This run uses the ASAP7 PDK with modified .lib files. The gates' delay, capacitance and power values were changed, so the results differ from those of the original ASAP7. The other PDK files (.lef, .gds, wire RC) are unchanged.

File: config.mk
export PLATFORM = asap7
export DESIGN_NAME = ssub_result_stage
export DESIGN_NICKNAME = d
export VERILOG_FILES = /design/src/rtl/ssub_result_stage.sv
export SDC_FILE = /design/constraint.sdc
export NUM_CORES = 1
export LEC_CHECK = 0
export BC_NLDM_LIB_FILES = /design/modified/asap7sc7p5t_AO_RVT_FF_nldm_211120.lib /design/modified/asap7sc7p5t_INVBUF_RVT_FF_nldm_220122.lib /design/modified/asap7sc7p5t_OA_RVT_FF_nldm_211120.lib /design/modified/asap7sc7p5t_SIMPLE_RVT_FF_nldm_211120.lib /design/modified/asap7sc7p5t_SEQ_RVT_FF_nldm_220123.lib
export BUFFER_PORTS_ARGS = -buffer_cell BUFx2_ASAP7_75t_R
export CAP_MARGIN = 20
export CORE_ASPECT_RATIO = 1.4
export CORE_MARGIN = 1
export CORE_UTILIZATION = 54
export CORNER = BC
export CTS_BUF_LIST = BUFx16f_ASAP7_75t_R
export CTS_CLUSTER_DIAMETER = 8
export DETAILED_ROUTE_END_ITERATION = 7
export GPL_ROUTABILITY_DRIVEN = 0
export PLACE_DENSITY = 0.81
export SYNTH_ARGS = -nofsm -noshare
export SYNTH_HDL_FRONTEND = slang
export SYNTH_SLANG_ARGS = --single-unit
File: constraint.sdc
# times in ps, capacitances in fF
create_clock -name clk -period 245 [get_ports clk]
set_input_delay 24.5 -clock clk [delete_from_list [all_inputs] [get_ports clk]]
set_output_delay 24.5 -clock clk [all_outputs]
set_load 3 [all_outputs]
File: src/rtl/ssub_result_stage.sv
// Registered result stage for the signed subtractor. It captures A, B and
// diff, derives the Z/N/V/C flags when a triple is accepted, and offers the
// result and flags to the consumer over valid/ready. A two-entry skid buffer
// keeps full throughput under back-pressure, and a saturating counter tallies
// signed-overflow events at acceptance.
module ssub_result_stage #(
    parameter int WIDTH = 32,
    parameter int CNT_W = 16
) (
    input  logic             clk,
    input  logic             reset,
    input  logic             in_valid,
    output logic             in_ready,
    input  logic [WIDTH-1:0] A,
    input  logic [WIDTH-1:0] B,
    input  logic [WIDTH-1:0] diff,
    output logic             out_valid,
    input  logic             out_ready,
    output logic [WIDTH-1:0] result,
    output logic             flag_z,
    output logic             flag_n,
    output logic             flag_v,
    output logic             flag_c,
    output logic [CNT_W-1:0] ovf_count,
    input  logic             ovf_clr
);

    localparam int MSB = WIDTH - 1;
    localparam logic [CNT_W-1:0] CNT_MAX = '1;

    typedef enum logic [1:0] {
        ST_EMPTY = 2'd0,
        ST_FULL1 = 2'd1,
        ST_FULL2 = 2'd2
    } state_t;

    // One buffered entry: the difference plus the flags derived from it.
    typedef struct packed {
        logic             z;
        logic             n;
        logic             v;
        logic             c;
        logic [WIDTH-1:0] res;
    } entry_t;

    state_t state_q, state_d;
    entry_t main_q, skid_q, new_entry;
    logic [CNT_W-1:0] ovf_q, ovf_d;

    logic accept, deliver;
    logic load_main_new, load_main_skid, load_skid;

    // Handshakes depend only on the state register, so in_ready has no
    // combinational path from out_ready.
    assign accept  = in_valid  & (state_q != ST_FULL2);
    assign deliver = out_ready & (state_q != ST_EMPTY);

    // Flags are derived from the incoming triple and stored with the result.
    assign new_entry.v   = (A[MSB] != B[MSB]) & (diff[MSB] != A[MSB]);
    assign new_entry.c   = (A < B);
    assign new_entry.z   = (diff == '0);
    assign new_entry.n   = diff[MSB];
    assign new_entry.res = diff;

    // State register.
    always_ff @(posedge clk) begin
        if (reset) begin
            state_q <= ST_EMPTY;
        end else begin
            state_q <= state_d;
        end
    end

    // Next-state, buffer steering and handshake outputs.
    always_comb begin
        state_d        = state_q;
        load_main_new  = 1'b0;
        load_main_skid = 1'b0;
        load_skid      = 1'b0;
        out_valid      = 1'b0;
        in_ready       = 1'b1;
        case (state_q)
            ST_EMPTY: begin
                if (accept) begin
                    load_main_new = 1'b1;
                    state_d       = ST_FULL1;
                end
            end
            ST_FULL1: begin
                out_valid = 1'b1;
                if (accept && deliver) begin
                    load_main_new = 1'b1;
                end else if (deliver) begin
                    state_d = ST_EMPTY;
                end else if (accept) begin
                    load_skid = 1'b1;
                    state_d   = ST_FULL2;
                end
            end
            ST_FULL2: begin
                out_valid = 1'b1;
                in_ready  = 1'b0;
                if (deliver) begin
                    load_main_skid = 1'b1;
                    state_d        = ST_FULL1;
                end
            end
            default: begin
                state_d = ST_EMPTY;
            end
        endcase
    end

    // Main (output) and skid entry registers.
    always_ff @(posedge clk) begin
        if (reset) begin
            main_q <= '0;
            skid_q <= '0;
        end else begin
            if (load_main_new) begin
                main_q <= new_entry;
            end else if (load_main_skid) begin
                main_q <= skid_q;
            end
            if (load_skid) begin
                skid_q <= new_entry;
            end
        end
    end

    // Overflow counter next value: clear wins, otherwise saturating increment.
    always_comb begin
        ovf_d = ovf_q;
        if (ovf_clr) begin
            ovf_d = '0;
        end else if (accept && new_entry.v && (ovf_q != CNT_MAX)) begin
            ovf_d = ovf_q + 1'b1;
        end
    end

    // Overflow counter register.
    always_ff @(posedge clk) begin
        if (reset) begin
            ovf_q <= '0;
        end else begin
            ovf_q <= ovf_d;
        end
    end

    assign result    = main_q.res;
    assign flag_z    = main_q.z;
    assign flag_n    = main_q.n;
    assign flag_v    = main_q.v;
    assign flag_c    = main_q.c;
    assign ovf_count = ovf_q;

endmodule

File: asap7_excerpts/config.mk
# Excerpt of asap7/config.mk
# The design's config.mk overrides what is set with ?=.
export DONT_USE_CELLS          = *x1p*_ASAP7* *xp*_ASAP7*
export DONT_USE_CELLS          += SDF* ICG*
export IO_PLACER_H             ?= M4
export IO_PLACER_V             ?= M5
export PLACE_DENSITY ?= 0.60
export MIN_ROUTING_LAYER       ?= M2
export MIN_CLK_ROUTING_LAYER   ?= M4
export MAX_ROUTING_LAYER       ?= M7
File: asap7_excerpts/tech.lef
# Excerpt of asap7/lef/asap7_tech_1x_201209.lef
LAYER M2
  TYPE ROUTING ;
  DIRECTION HORIZONTAL ;
  WIDTH 0.018 ;
  PITCH 0.045 0.036 ;
END M2
LAYER M3
  TYPE ROUTING ;
  DIRECTION VERTICAL ;
  PITCH 0.036 ;
  WIDTH 0.018 ;
END M3
LAYER M4
  TYPE ROUTING ;
  DIRECTION HORIZONTAL ;
  PITCH 0.048 ;
  WIDTH 0.024 ;
END M4
LAYER M5
  TYPE ROUTING ;
  DIRECTION VERTICAL ;
  PITCH 0.048 ;
  WIDTH 0.024 ;
END M5
LAYER M6
  TYPE ROUTING ;
  DIRECTION HORIZONTAL ;
  PITCH 0.064 ;
  WIDTH 0.032 ;
END M6
LAYER M7
  TYPE ROUTING ;
  DIRECTION VERTICAL ;
  PITCH 0.064 ;
  WIDTH 0.032 ;
  TYPE ROUTING ;
  DIRECTION VERTICAL ;
END M7
# Excerpt of asap7/lef/asap7sc7p5t_28_R_1x_220121a.lef
SITE asap7sc7p5t
  CLASS CORE ;
  SIZE 0.054 BY 0.270 ;
END asap7sc7p5t
File: asap7_excerpts/setRC.tcl
# Excerpt of asap7/setRC.tcl
# Resistance in kohm and capacitance in fF, per um of wire. Final timing uses extracted values instead.
set_layer_rc -layer M2 -resistance 4.62311E-02 -capacitance 1.84542E-01
set_layer_rc -layer M3 -resistance 3.63251E-02 -capacitance 1.53955E-01
set_layer_rc -layer M4 -resistance 2.03083E-02 -capacitance 1.89434E-01
set_layer_rc -layer M5 -resistance 1.93005E-02 -capacitance 1.71593E-01
set_layer_rc -layer M6 -resistance 1.18619E-02 -capacitance 1.76146E-01
set_layer_rc -layer M7 -resistance 1.25311E-02 -capacitance 1.47030E-01
set_wire_rc -signal -resistance 3.23151E-02 -capacitance 1.73323E-01
set_wire_rc -clock -resistance 5.13971E-02 -capacitance 1.44549E-01
File: asap7_excerpts/modified/cells.lib
/* Modified .lib (not the original ASAP7 values) */
/* Excerpt of the modified library that the flow read. It holds, for a selection of cell families,
   the type with the most instances after synthesis. Some cells of the worst setup path after layout
   are included. Some of that path's arcs have their delay table, with only the index points near
   the path's slews and loads. Further tables are examples, with their first few index points only.
   All files have the units and conditions of the first. Everything else is left out. */
/* /design/modified/asap7sc7p5t_AO_RVT_FF_nldm_211120.lib (modified) */
library (asap7sc7p5t_AO_RVT_FF_nldm_211120) {
  delay_model : table_lookup;
  capacitive_load_unit (1,ff);
  leakage_power_unit : "1pW";
  time_unit : "1ps";
  voltage_unit : "1V";
  nom_voltage : 0.77;
  lu_table_template (delay_template_7x7_x1) {
    variable_1 : input_net_transition;
    variable_2 : total_output_net_capacitance;
  }
  cell (AO32x1_ASAP7_75t_R) {
    area : 0.11664;
    leakage_power () {
      value : 185.603;
    }
    pin (Y) {
      direction : output;
      function : "(A1 * A2 * A3) + (B1 * B2)";
      max_capacitance : 46.08;
      timing () {
        related_pin : "A1";
        timing_sense : positive_unate;
        timing_type : combinational;
        cell_rise (delay_template_7x7_x1) {
          index_1 ("5, 10, 20");
          index_2 ("0.72, 1.44, 2.88");
          values ( \
            "11.1904, 12.9763, 16.0185", \
            "12.094, 13.8759, 16.9234", \
            "13.9106, 15.6895, 18.7418" \
          );
        }
      }
    }
    pin (A1) {
      direction : input;
      capacitance : 0.472543;
    }
    pin (A2) {
      direction : input;
      capacitance : 0.399276;
    }
    pin (A3) {
      direction : input;
      capacitance : 0.439831;
    }
    pin (B1) {
      direction : input;
      capacitance : 0.413023;
    }
    pin (B2) {
      direction : input;
      capacitance : 0.376626;
    }
  }
}
/* /design/modified/asap7sc7p5t_INVBUF_RVT_FF_nldm_220122.lib (modified) */
library (asap7sc7p5t_INVBUF_RVT_FF_nldm_211120) {
  lu_table_template (delay_template_7x7_x1) {
    variable_1 : input_net_transition;
    variable_2 : total_output_net_capacitance;
  }
  power_lut_template (power_template_7x7_x1) {
    variable_1 : input_transition_time;
    variable_2 : total_output_net_capacitance;
  }
  cell (BUFx2_ASAP7_75t_R) {
    area : 0.0729;
    leakage_power () {
      value : 214.837;
    }
    pin (Y) {
      direction : output;
      function : "A";
      max_capacitance : 92.16;
      timing () {
        related_pin : "A";
        timing_sense : positive_unate;
        timing_type : combinational;
        cell_rise (delay_template_7x7_x1) {
          index_1 ("5, 10");
          index_2 ("1.44, 2.88, 5.76");
          values ( \
            "10.1381, 11.9652, 15.2051", \
            "11.3563, 13.1787, 16.4205" \
          );
        }
      }
    }
    pin (A) {
      direction : input;
      capacitance : 0.525108;
    }
  }
  cell (INVx1_ASAP7_75t_R) {
    area : 0.04374;
    leakage_power () {
      value : 50.8813;
    }
    pin (Y) {
      direction : output;
      function : "!A";
      max_capacitance : 46.08;
      timing () {
        related_pin : "A";
        timing_sense : negative_unate;
        timing_type : combinational;
        cell_rise (delay_template_7x7_x1) {
          index_1 ("5, 10");
          index_2 ("0.72, 1.44");
          values ( \
            "4.16993, 5.75549", \
            "5.35659, 7.10565" \
          );
        }
      }
      internal_power () {
        related_pin : "A";
        rise_power (power_template_7x7_x1) {
          index_1 ("5, 10");
          index_2 ("0.72, 1.44");
          values ( \
            "0.274761, 0.282978", \
            "0.264547, 0.269493" \
          );
        }
      }
    }
    pin (A) {
      direction : input;
      capacitance : 0.478601;
    }
  }
}
/* /design/modified/asap7sc7p5t_OA_RVT_FF_nldm_211120.lib (modified) */
library (asap7sc7p5t_OA_RVT_FF_nldm_211120) {
  lu_table_template (delay_template_7x7_x1) {
    variable_1 : input_net_transition;
    variable_2 : total_output_net_capacitance;
  }
  power_lut_template (power_template_7x7_x1) {
    variable_1 : input_transition_time;
    variable_2 : total_output_net_capacitance;
  }
  cell (OA211x2_ASAP7_75t_R) {
    area : 0.11664;
    leakage_power () {
      value : 294.452;
    }
    pin (Y) {
      direction : output;
      function : "(A1 * B * C) + (A2 * B * C)";
      max_capacitance : 92.16;
      internal_power () {
        related_pin : "C";
        when : "(!A1 * A2 * B)";
        rise_power (power_template_7x7_x1) {
          index_1 ("5, 10");
          index_2 ("1.44, 2.88, 5.76");
          values ( \
            "0.333782, 0.342508, 0.355938", \
            "0.330687, 0.339117, 0.352663" \
          );
        }
      }
    }
    pin (A1) {
      direction : input;
      capacitance : 0.470814;
    }
    pin (A2) {
      direction : input;
      capacitance : 0.496265;
    }
    pin (B) {
      direction : input;
      capacitance : 0.380205;
    }
    pin (C) {
      direction : input;
      capacitance : 0.389117;
    }
  }
  cell (OA21x2_ASAP7_75t_R) {
    area : 0.10206;
    pin (Y) {
      direction : output;
      function : "(A1 * B) + (A2 * B)";
      max_capacitance : 92.16;
      timing () {
        related_pin : "A2";
        timing_sense : positive_unate;
        timing_type : combinational;
        cell_fall (delay_template_7x7_x1) {
          index_1 ("20, 40, 80");
          index_2 ("1.44, 2.88, 5.76");
          values ( \
            "20.0105, 22.3096, 26.1735", \
            "24.4196, 26.8144, 30.7718", \
            "30.7843, 33.298, 37.3134" \
          );
        }
      }
    }
    pin (A1) {
      direction : input;
      capacitance : 0.537971;
    }
    pin (A2) {
      direction : input;
      capacitance : 0.564186;
    }
    pin (B) {
      direction : input;
      capacitance : 0.553599;
    }
  }
}
/* /design/modified/asap7sc7p5t_SIMPLE_RVT_FF_nldm_211120.lib (modified) */
library (asap7sc7p5t_SIMPLE_RVT_FF_nldm_250407) {
  lu_table_template (delay_template_7x7) {
    variable_1 : input_net_transition;
    variable_2 : total_output_net_capacitance;
  }
  cell (AND2x2_ASAP7_75t_R) {
    area : 0.08748;
    cell_leakage_power : 212.024;
    leakage_power () {
      value : 212.024;
    }
    pin (Y) {
      direction : output;
      function : "(A * B)";
      max_capacitance : 92.16;
      timing () {
        related_pin : "A";
        timing_sense : positive_unate;
        timing_type : combinational;
        cell_fall (delay_template_7x7) {
          index_1 ("10, 20, 40, 80, 160");
          index_2 ("5.76, 11.52, 23.04, 46.08");
          values ( \
            "18.9722, 24.8417, 36.1883, 58.6979", \
            "21.7703, 27.6515, 39.0105, 61.544", \
            "26.3476, 32.2683, 43.6504, 66.1575", \
            "32.9067, 38.9154, 50.3536, 72.8427", \
            "42.4569, 48.6152, 60.0113, 82.5333" \
          );
        }
      }
    }
    pin (A) {
      direction : input;
      capacitance : 0.395869;
    }
    pin (B) {
      direction : input;
      capacitance : 0.403908;
    }
  }
  cell (MAJx2_ASAP7_75t_R) {
    area : 0.13122;
    cell_leakage_power : 177.393;
    leakage_power () {
      value : 177.393;
    }
    pin (Y) {
      direction : output;
      function : "(A * B) + (A * C) + (B * C)";
      max_capacitance : 92.16;
      timing () {
        related_pin : "A";
        timing_sense : positive_unate;
        timing_type : combinational;
        cell_rise (delay_template_7x7) {
          index_1 ("5, 10, 20");
          index_2 ("1.44, 2.88");
          values ( \
            "10.8848, 12.5688", \
            "11.8308, 13.5122", \
            "13.7021, 15.3785" \
          );
        }
      }
    }
    pin (A) {
      direction : input;
      capacitance : 0.574277;
    }
    pin (B) {
      direction : input;
      capacitance : 1.08811;
    }
    pin (C) {
      direction : input;
      capacitance : 0.937042;
    }
  }
  cell (NAND2x1_ASAP7_75t_R) {
    area : 0.08748;
    cell_leakage_power : 104.423;
    leakage_power () {
      value : 104.423;
    }
    pin (Y) {
      direction : output;
      function : "(!A) + (!B)";
      max_capacitance : 46.08;
      timing () {
        related_pin : "A";
        timing_sense : negative_unate;
        timing_type : combinational;
        cell_rise (delay_template_7x7) {
          index_1 ("5, 10, 20");
          index_2 ("0.72, 1.44, 2.88");
          values ( \
            "6.2815, 7.90333, 11.0559", \
            "7.60912, 9.24064, 12.4147", \
            "9.95838, 11.8996, 15.1988" \
          );
        }
      }
    }
    pin (A) {
      direction : input;
      capacitance : 0.820025;
    }
    pin (B) {
      direction : input;
      capacitance : 0.821218;
    }
  }
  cell (NOR2x1_ASAP7_75t_R) {
    area : 0.08748;
    cell_leakage_power : 72.0205;
    leakage_power () {
      value : 72.0205;
    }
    pin (Y) {
      direction : output;
      function : "(!A * !B)";
      max_capacitance : 46.08;
      timing () {
        related_pin : "B";
        timing_sense : negative_unate;
        timing_type : combinational;
        cell_rise (delay_template_7x7) {
          index_1 ("5, 10");
          index_2 ("0.72, 1.44, 2.88");
          values ( \
            "4.1214, 5.47541, 8.08687", \
            "5.07202, 6.50677, 9.13953" \
          );
        }
      }
    }
    pin (A) {
      direction : input;
      capacitance : 1.00228;
    }
    pin (B) {
      direction : input;
      capacitance : 1.01585;
    }
  }
  cell (OR2x2_ASAP7_75t_R) {
    area : 0.08748;
    pin (Y) {
      direction : output;
      function : "(A) + (B)";
      max_capacitance : 92.16;
      timing () {
        related_pin : "A";
        timing_sense : positive_unate;
        timing_type : combinational;
        cell_fall (delay_template_7x7) {
          index_1 ("20, 40, 80");
          index_2 ("23.04, 46.08");
          values ( \
            "39.3937, 61.6773", \
            "42.5033, 64.7759", \
            "47.0339, 69.3407" \
          );
        }
      }
    }
    pin (A) {
      direction : input;
      capacitance : 0.493742;
    }
    pin (B) {
      direction : input;
      capacitance : 0.491956;
    }
  }
  cell (OR3x1_ASAP7_75t_R) {
    area : 0.08748;
    cell_leakage_power : 152.166;
    leakage_power () {
      value : 152.166;
    }
    pin (Y) {
      direction : output;
      function : "(A) + (B) + (C)";
      max_capacitance : 46.08;
    }
    pin (A) {
      direction : input;
      capacitance : 0.562178;
    }
    pin (B) {
      direction : input;
      capacitance : 0.527341;
    }
    pin (C) {
      direction : input;
      capacitance : 0.55579;
    }
  }
  cell (XNOR2x2_ASAP7_75t_R) {
    area : 0.16038;
    cell_leakage_power : 372.02;
    leakage_power () {
      value : 372.02;
    }
    pin (Y) {
      direction : output;
      function : "(A * B) + (!A * !B)";
      max_capacitance : 92.16;
      timing () {
        related_pin : "A";
        timing_sense : non_unate;
        timing_type : combinational;
        cell_rise (delay_template_7x7) {
          index_1 ("5, 10, 20");
          index_2 ("1.44, 2.88, 5.76");
          values ( \
            "13.4779, 14.9518, 17.5978", \
            "14.229, 15.7063, 18.3496", \
            "15.5434, 17.0188, 19.669" \
          );
        }
      }
    }
    pin (A) {
      direction : input;
      capacitance : 0.76839;
    }
    pin (B) {
      direction : input;
      capacitance : 0.720181;
    }
  }
}
/* /design/modified/asap7sc7p5t_SEQ_RVT_FF_nldm_220123.lib (modified) */
library (asap7sc7p5t_SEQ_RVT_FF_nldm_220123) {
  lu_table_template (delay_template_7x7) {
    variable_1 : input_net_transition;
    variable_2 : total_output_net_capacitance;
  }
  power_lut_template (passive_power_template_7x1) {
    variable_1 : input_transition_time;
  }
  cell (DFFHQNx1_ASAP7_75t_R) {
    area : 0.2916;
    leakage_power () {
      value : 221.526;
    }
    pin (QN) {
      direction : output;
      function : "IQN";
      max_capacitance : 46.08;
      timing () {
        related_pin : "CLK";
        timing_sense : non_unate;
        timing_type : rising_edge;
        cell_fall (delay_template_7x7) {
          index_1 ("5, 10");
          index_2 ("1.44, 2.88, 5.76");
          values ( \
            "35.789, 41.5655, 50.4255", \
            "37.3171, 43.095, 51.954" \
          );
        }
      }
    }
    pin (CLK) {
      direction : input;
      capacitance : 0.51157;
      internal_power () {
        when : "(!D * !QN)";
        fall_power (passive_power_template_7x1) {
          index_1 ("5, 10");
          values ( \
            "0.854027, 0.847134" \
          );
        }
      }
    }
    pin (D) {
      direction : input;
      capacitance : 0.608923;
    }
    ff (IQN,IQNN) {
      clocked_on : "CLK";
      next_state : "!D";
    }
  }
}
The following results are with the modified .lib, not the original.
# Cells and area after synthesis, for the excerpt's cell types
# synth_cell_usage
cell	n	total_area_um2
INVx1	120	5.249
DFFHQNx1	88	25.661
BUFx2	69	5.030
OA211x2	46	5.365
OR3x1	34	2.974
NOR2x1	33	2.887
OA21x2	30	3.062
AO32x1	27	3.149
AND2x2	25	2.187
NAND2x1	24	2.100
XNOR2x2	20	3.208
OR2x2	7	0.612
MAJx2	6	0.787
other types (26)	96	11.547
all cells	625	73.819

# Worst setup path after layout, arc by arc
# Extracted parasitics: loads include the wires, and delays are computed at the effective capacitance, not at the whole load.
# layout_path_start
kind	register -> register
launch_clock_arrival_ps	27.5
# layout_path_arcs
cell	pins	edges	wire_delay_in_ps	input_slew_ps	fanout	output_load_fF	arc_delay_ps	out_arrival_ps
DFFHQNx1	CLK -> QN	rise -> fall	0.0	6.9	5	3.14	42.8	70.4
AND2x2	A -> Y	fall -> fall	0.2	26.4	28	16.79	31.0	101.6
AND2x2	A -> Y	fall -> fall	0.5	42.5	17	14.53	34.2	136.3
OR2x2	A -> Y	fall -> fall	0.8	36.3	28	33.19	48.0	185.1
OA21x2	A2 -> Y	fall -> fall	2.2	79.5	1	1.09	30.1	217.4
NOR2x1	B -> Y	fall -> rise	0.1	8.9	1	0.65	4.7	222.2
# layout_path_end
arrival_ps	222.2
t_required_ps	263.0
setup_slack_ps	40.8

The following results are with the modified .lib, not the original.
==> results.json <==
{
  "io_buffer_count": 154,
  "cts_buffer_depth": 2,
  "p_leak_nw": 112,
  "dp_slack_ps": 35.2,
  "synth_warnings": 1,
  "wl_per_cell_um": 1.84,
  "timing.slew.headroom": 0.701,
  "cts_num_sinks": 88,
  "min_period_ps": 204,
  "max_stage_delay_ps": 48,
  "netlist_area_um2": 73.8,
  "tns_ps": 0,
  "synth.top_cell.area_share": 0.348,
  "cts_setup_buffers": 0,
  "io_pins": 155,
  "clkTransAtPathRegs_ps": 7,
  "status": "complete, no violations",
  "finalNetCount": 825,
  "max_freq_mhz": 4900,
  "hold_viol_final": 0,
  "wirelength_um": 1520,
  "grt_overflow_total": 0,
  "cts_buffers": 9,
  "power_w": 0.00165,
  "setup_viol_count_final": 0,
  "critPathBufInv": 0,
  "synthSimpleGateAreaFrac": 0.208,
  "clock_latency_ps": 29,
  "rrSetupSlack_ps": 41,
  "finalCritPeriodShare": 0.834,
  "maxCapViolCount": 0,
  "row_count": 50,
  "crit_path_frequent_cell": "AND2x2",
  "synth-xor-area-share": 0.0500,
  "drt_first_iter_violations": 143,
  "core_area_um2": 133,
  "syn-num-nets": 726,
  "hpwl_um": 1190,
  "crit_type": "reg2reg",
  "syn_area_per_cell_um2": 0.118,
  "cts_tree": "built",
  "ys_seq_area_frac": 0.348,
  "layout_common_cells": "BUFx2 (154), INVx1 (121), DFFHQNx1 (88)",
  "holdBufCountCts": 0,
  "worst_clock_skew_ps": 2.56,
  "synthDistinctLibCells": 39,
  "cp_slowest_cell": "OR2x2",
  "die_w_um": 11.9,
  "rsz0062_at_grt": "no",
  "drc": 0,
  "peakVddDrop_mv": 7.61,
  "grt_pass1_vias": 5549,
  "drtPass1Iterations": 4,
  "syn_inst": 625,
  "cts_resized": 0,
  "synth_area_leaders": "DFFHQNx1 (35%), OA211x2 (7.3%), INVx1 (7.1%)",
  "worstPathRequired_ps": 263,
  "synthToLayoutAreaGrowth_pct": 17.6,
  "diodes": 0,
  "synthAdderAreaFrac": 0.0107,
  "critical-path-top-delay-family": "simple AND/OR/NAND/NOR gates",
  "hp-class": "in2reg",
  "setup_ws_ps": 40.8,
  "grt_pass1_wl_um": 2490,
  "mostFrequentLayoutCell": "BUFx2",
  "synth-compound-area-share": 0.241,
  "critPathMaxFanout": 28,
  "synth_comb_area_leader": "compound AO/OA/AOI/OAI gates",
  "cellPowerDensity_mw_per_mm2": 19000,
  "ys.flop_type": "DFFHQNx1",
  "end_kind": "flop",
  "yosys.area.top_type": "DFFHQNx1",
  "ys_ff_latch": 88,
  "async_flop_share": 0,
  "grt_usage": 0.101,
  "cp-start-kind": "flop",
  "clock-root-buffer": "BUFx16f",
  "fill_cells": 728,
  "die_y_um": 15.8,
  "arrival_ps": 222,
  "vias_per_cell": 6.75,
  "grt_max_degree": 70,
  "tightest_slew_ps": 95.6,
  "drv_slew": 0,
  "initial_core_util": 0.556,
  "path_cells": "AND2x2 > AND2x2 > OR2x2 > OA21x2 > NOR2x1",
  "dr_total_vias": 5592,
  "dieArea_um2": 188,
  "ant_nets": 0,
  "layout-drive-gt1-share": 0.449,
  "cts-htree-levels": 3
}
flip-flops by register name (all words and copies together), names as in the netlist:
signal,count
flag_z,1
flag_c,1
state_q,2
flag_v,1
result,31
flag_n,1
ovf_count,16
skid_q,35
metrics by stage:
stage                util  hold WS, ps  instances  cell area [um2]
detailed placement  0.627         35.8        813             83.2
global route        0.655         6.44        829             86.8
floorplan               -         25.1        625             73.8
finish              0.655         6.56        829             86.8
CTS                 0.655         6.50        829             86.8
global placement    0.627         35.4        813             83.2
where the power goes:
part / internal, W / total [W] / switching, W
Sequential: 0.000681 / 0.000693 / 0.0000126
Combinational: 0.000168 / 0.000281 / 0.000113
Clock: 0.000451 / 0.000675 / 0.000224
layer usage:
| layer | up-vias | GRT usage | wire length, um |
|---|---|---|---|
| M7 | - | 0 | 0 |
| M5 | 0 | 0.0366 | 71 |
| M6 | 0 | 0 | 0 |
| M1 | 2259 | - | - |
| M3 | 378 | 0.209 | 759 |
| M4 | 78 | 0.0494 | 190 |
| M2 | 2877 | 0.199 | 500 |
cells in the mapped netlist, types with 11 or more instances:
cell type / instances
NOR2x1: 33
AND3x1: 11
NAND2x1: 24
BUFx2: 69
AND2x2: 25
OR3x1: 34
AO21x1: 14
AO32x1: 27
OA211x2: 46
XNOR2x2: 20
DFFHQNx1: 88
INVx1: 120
OA21x2: 30
final cells by class:
cell class	instances	area, um2	share of cell area
Multi-Input combinational cell	344	37.6	0.433
Sequential cell	88	25.7	0.296
Timing Repair Buffer	159	11.7	0.134
Inverter	122	5.37	0.0618
Tap cell	100	2.92	0.0336
Clock buffer	9	2.89	0.0332
Clock inverter	7	0.758	0.00873
cell families (layout without fill, tap and decap cells):
logic type	Yosys count	count (layout)
buffers and inverters	193	297
and+or+nand+nor	164	164
AOI/OAI and AO/OA	151	151
DFF	88	88
xor gates and xnor gates	23	23
adders and majority gates	6	6
final timing paths:
kind	to	startpoint	depth (start not counted)
worst max register to register	flag_v	state_q[1]	5
worst min register to register	ovf_count[15]	ovf_count[15]	1
worst max-delay path	flag_v	state_q[1]	5
worst min-delay path	flag_v	reset	2
No activity file was read; power rests on OpenSTA's default activity.
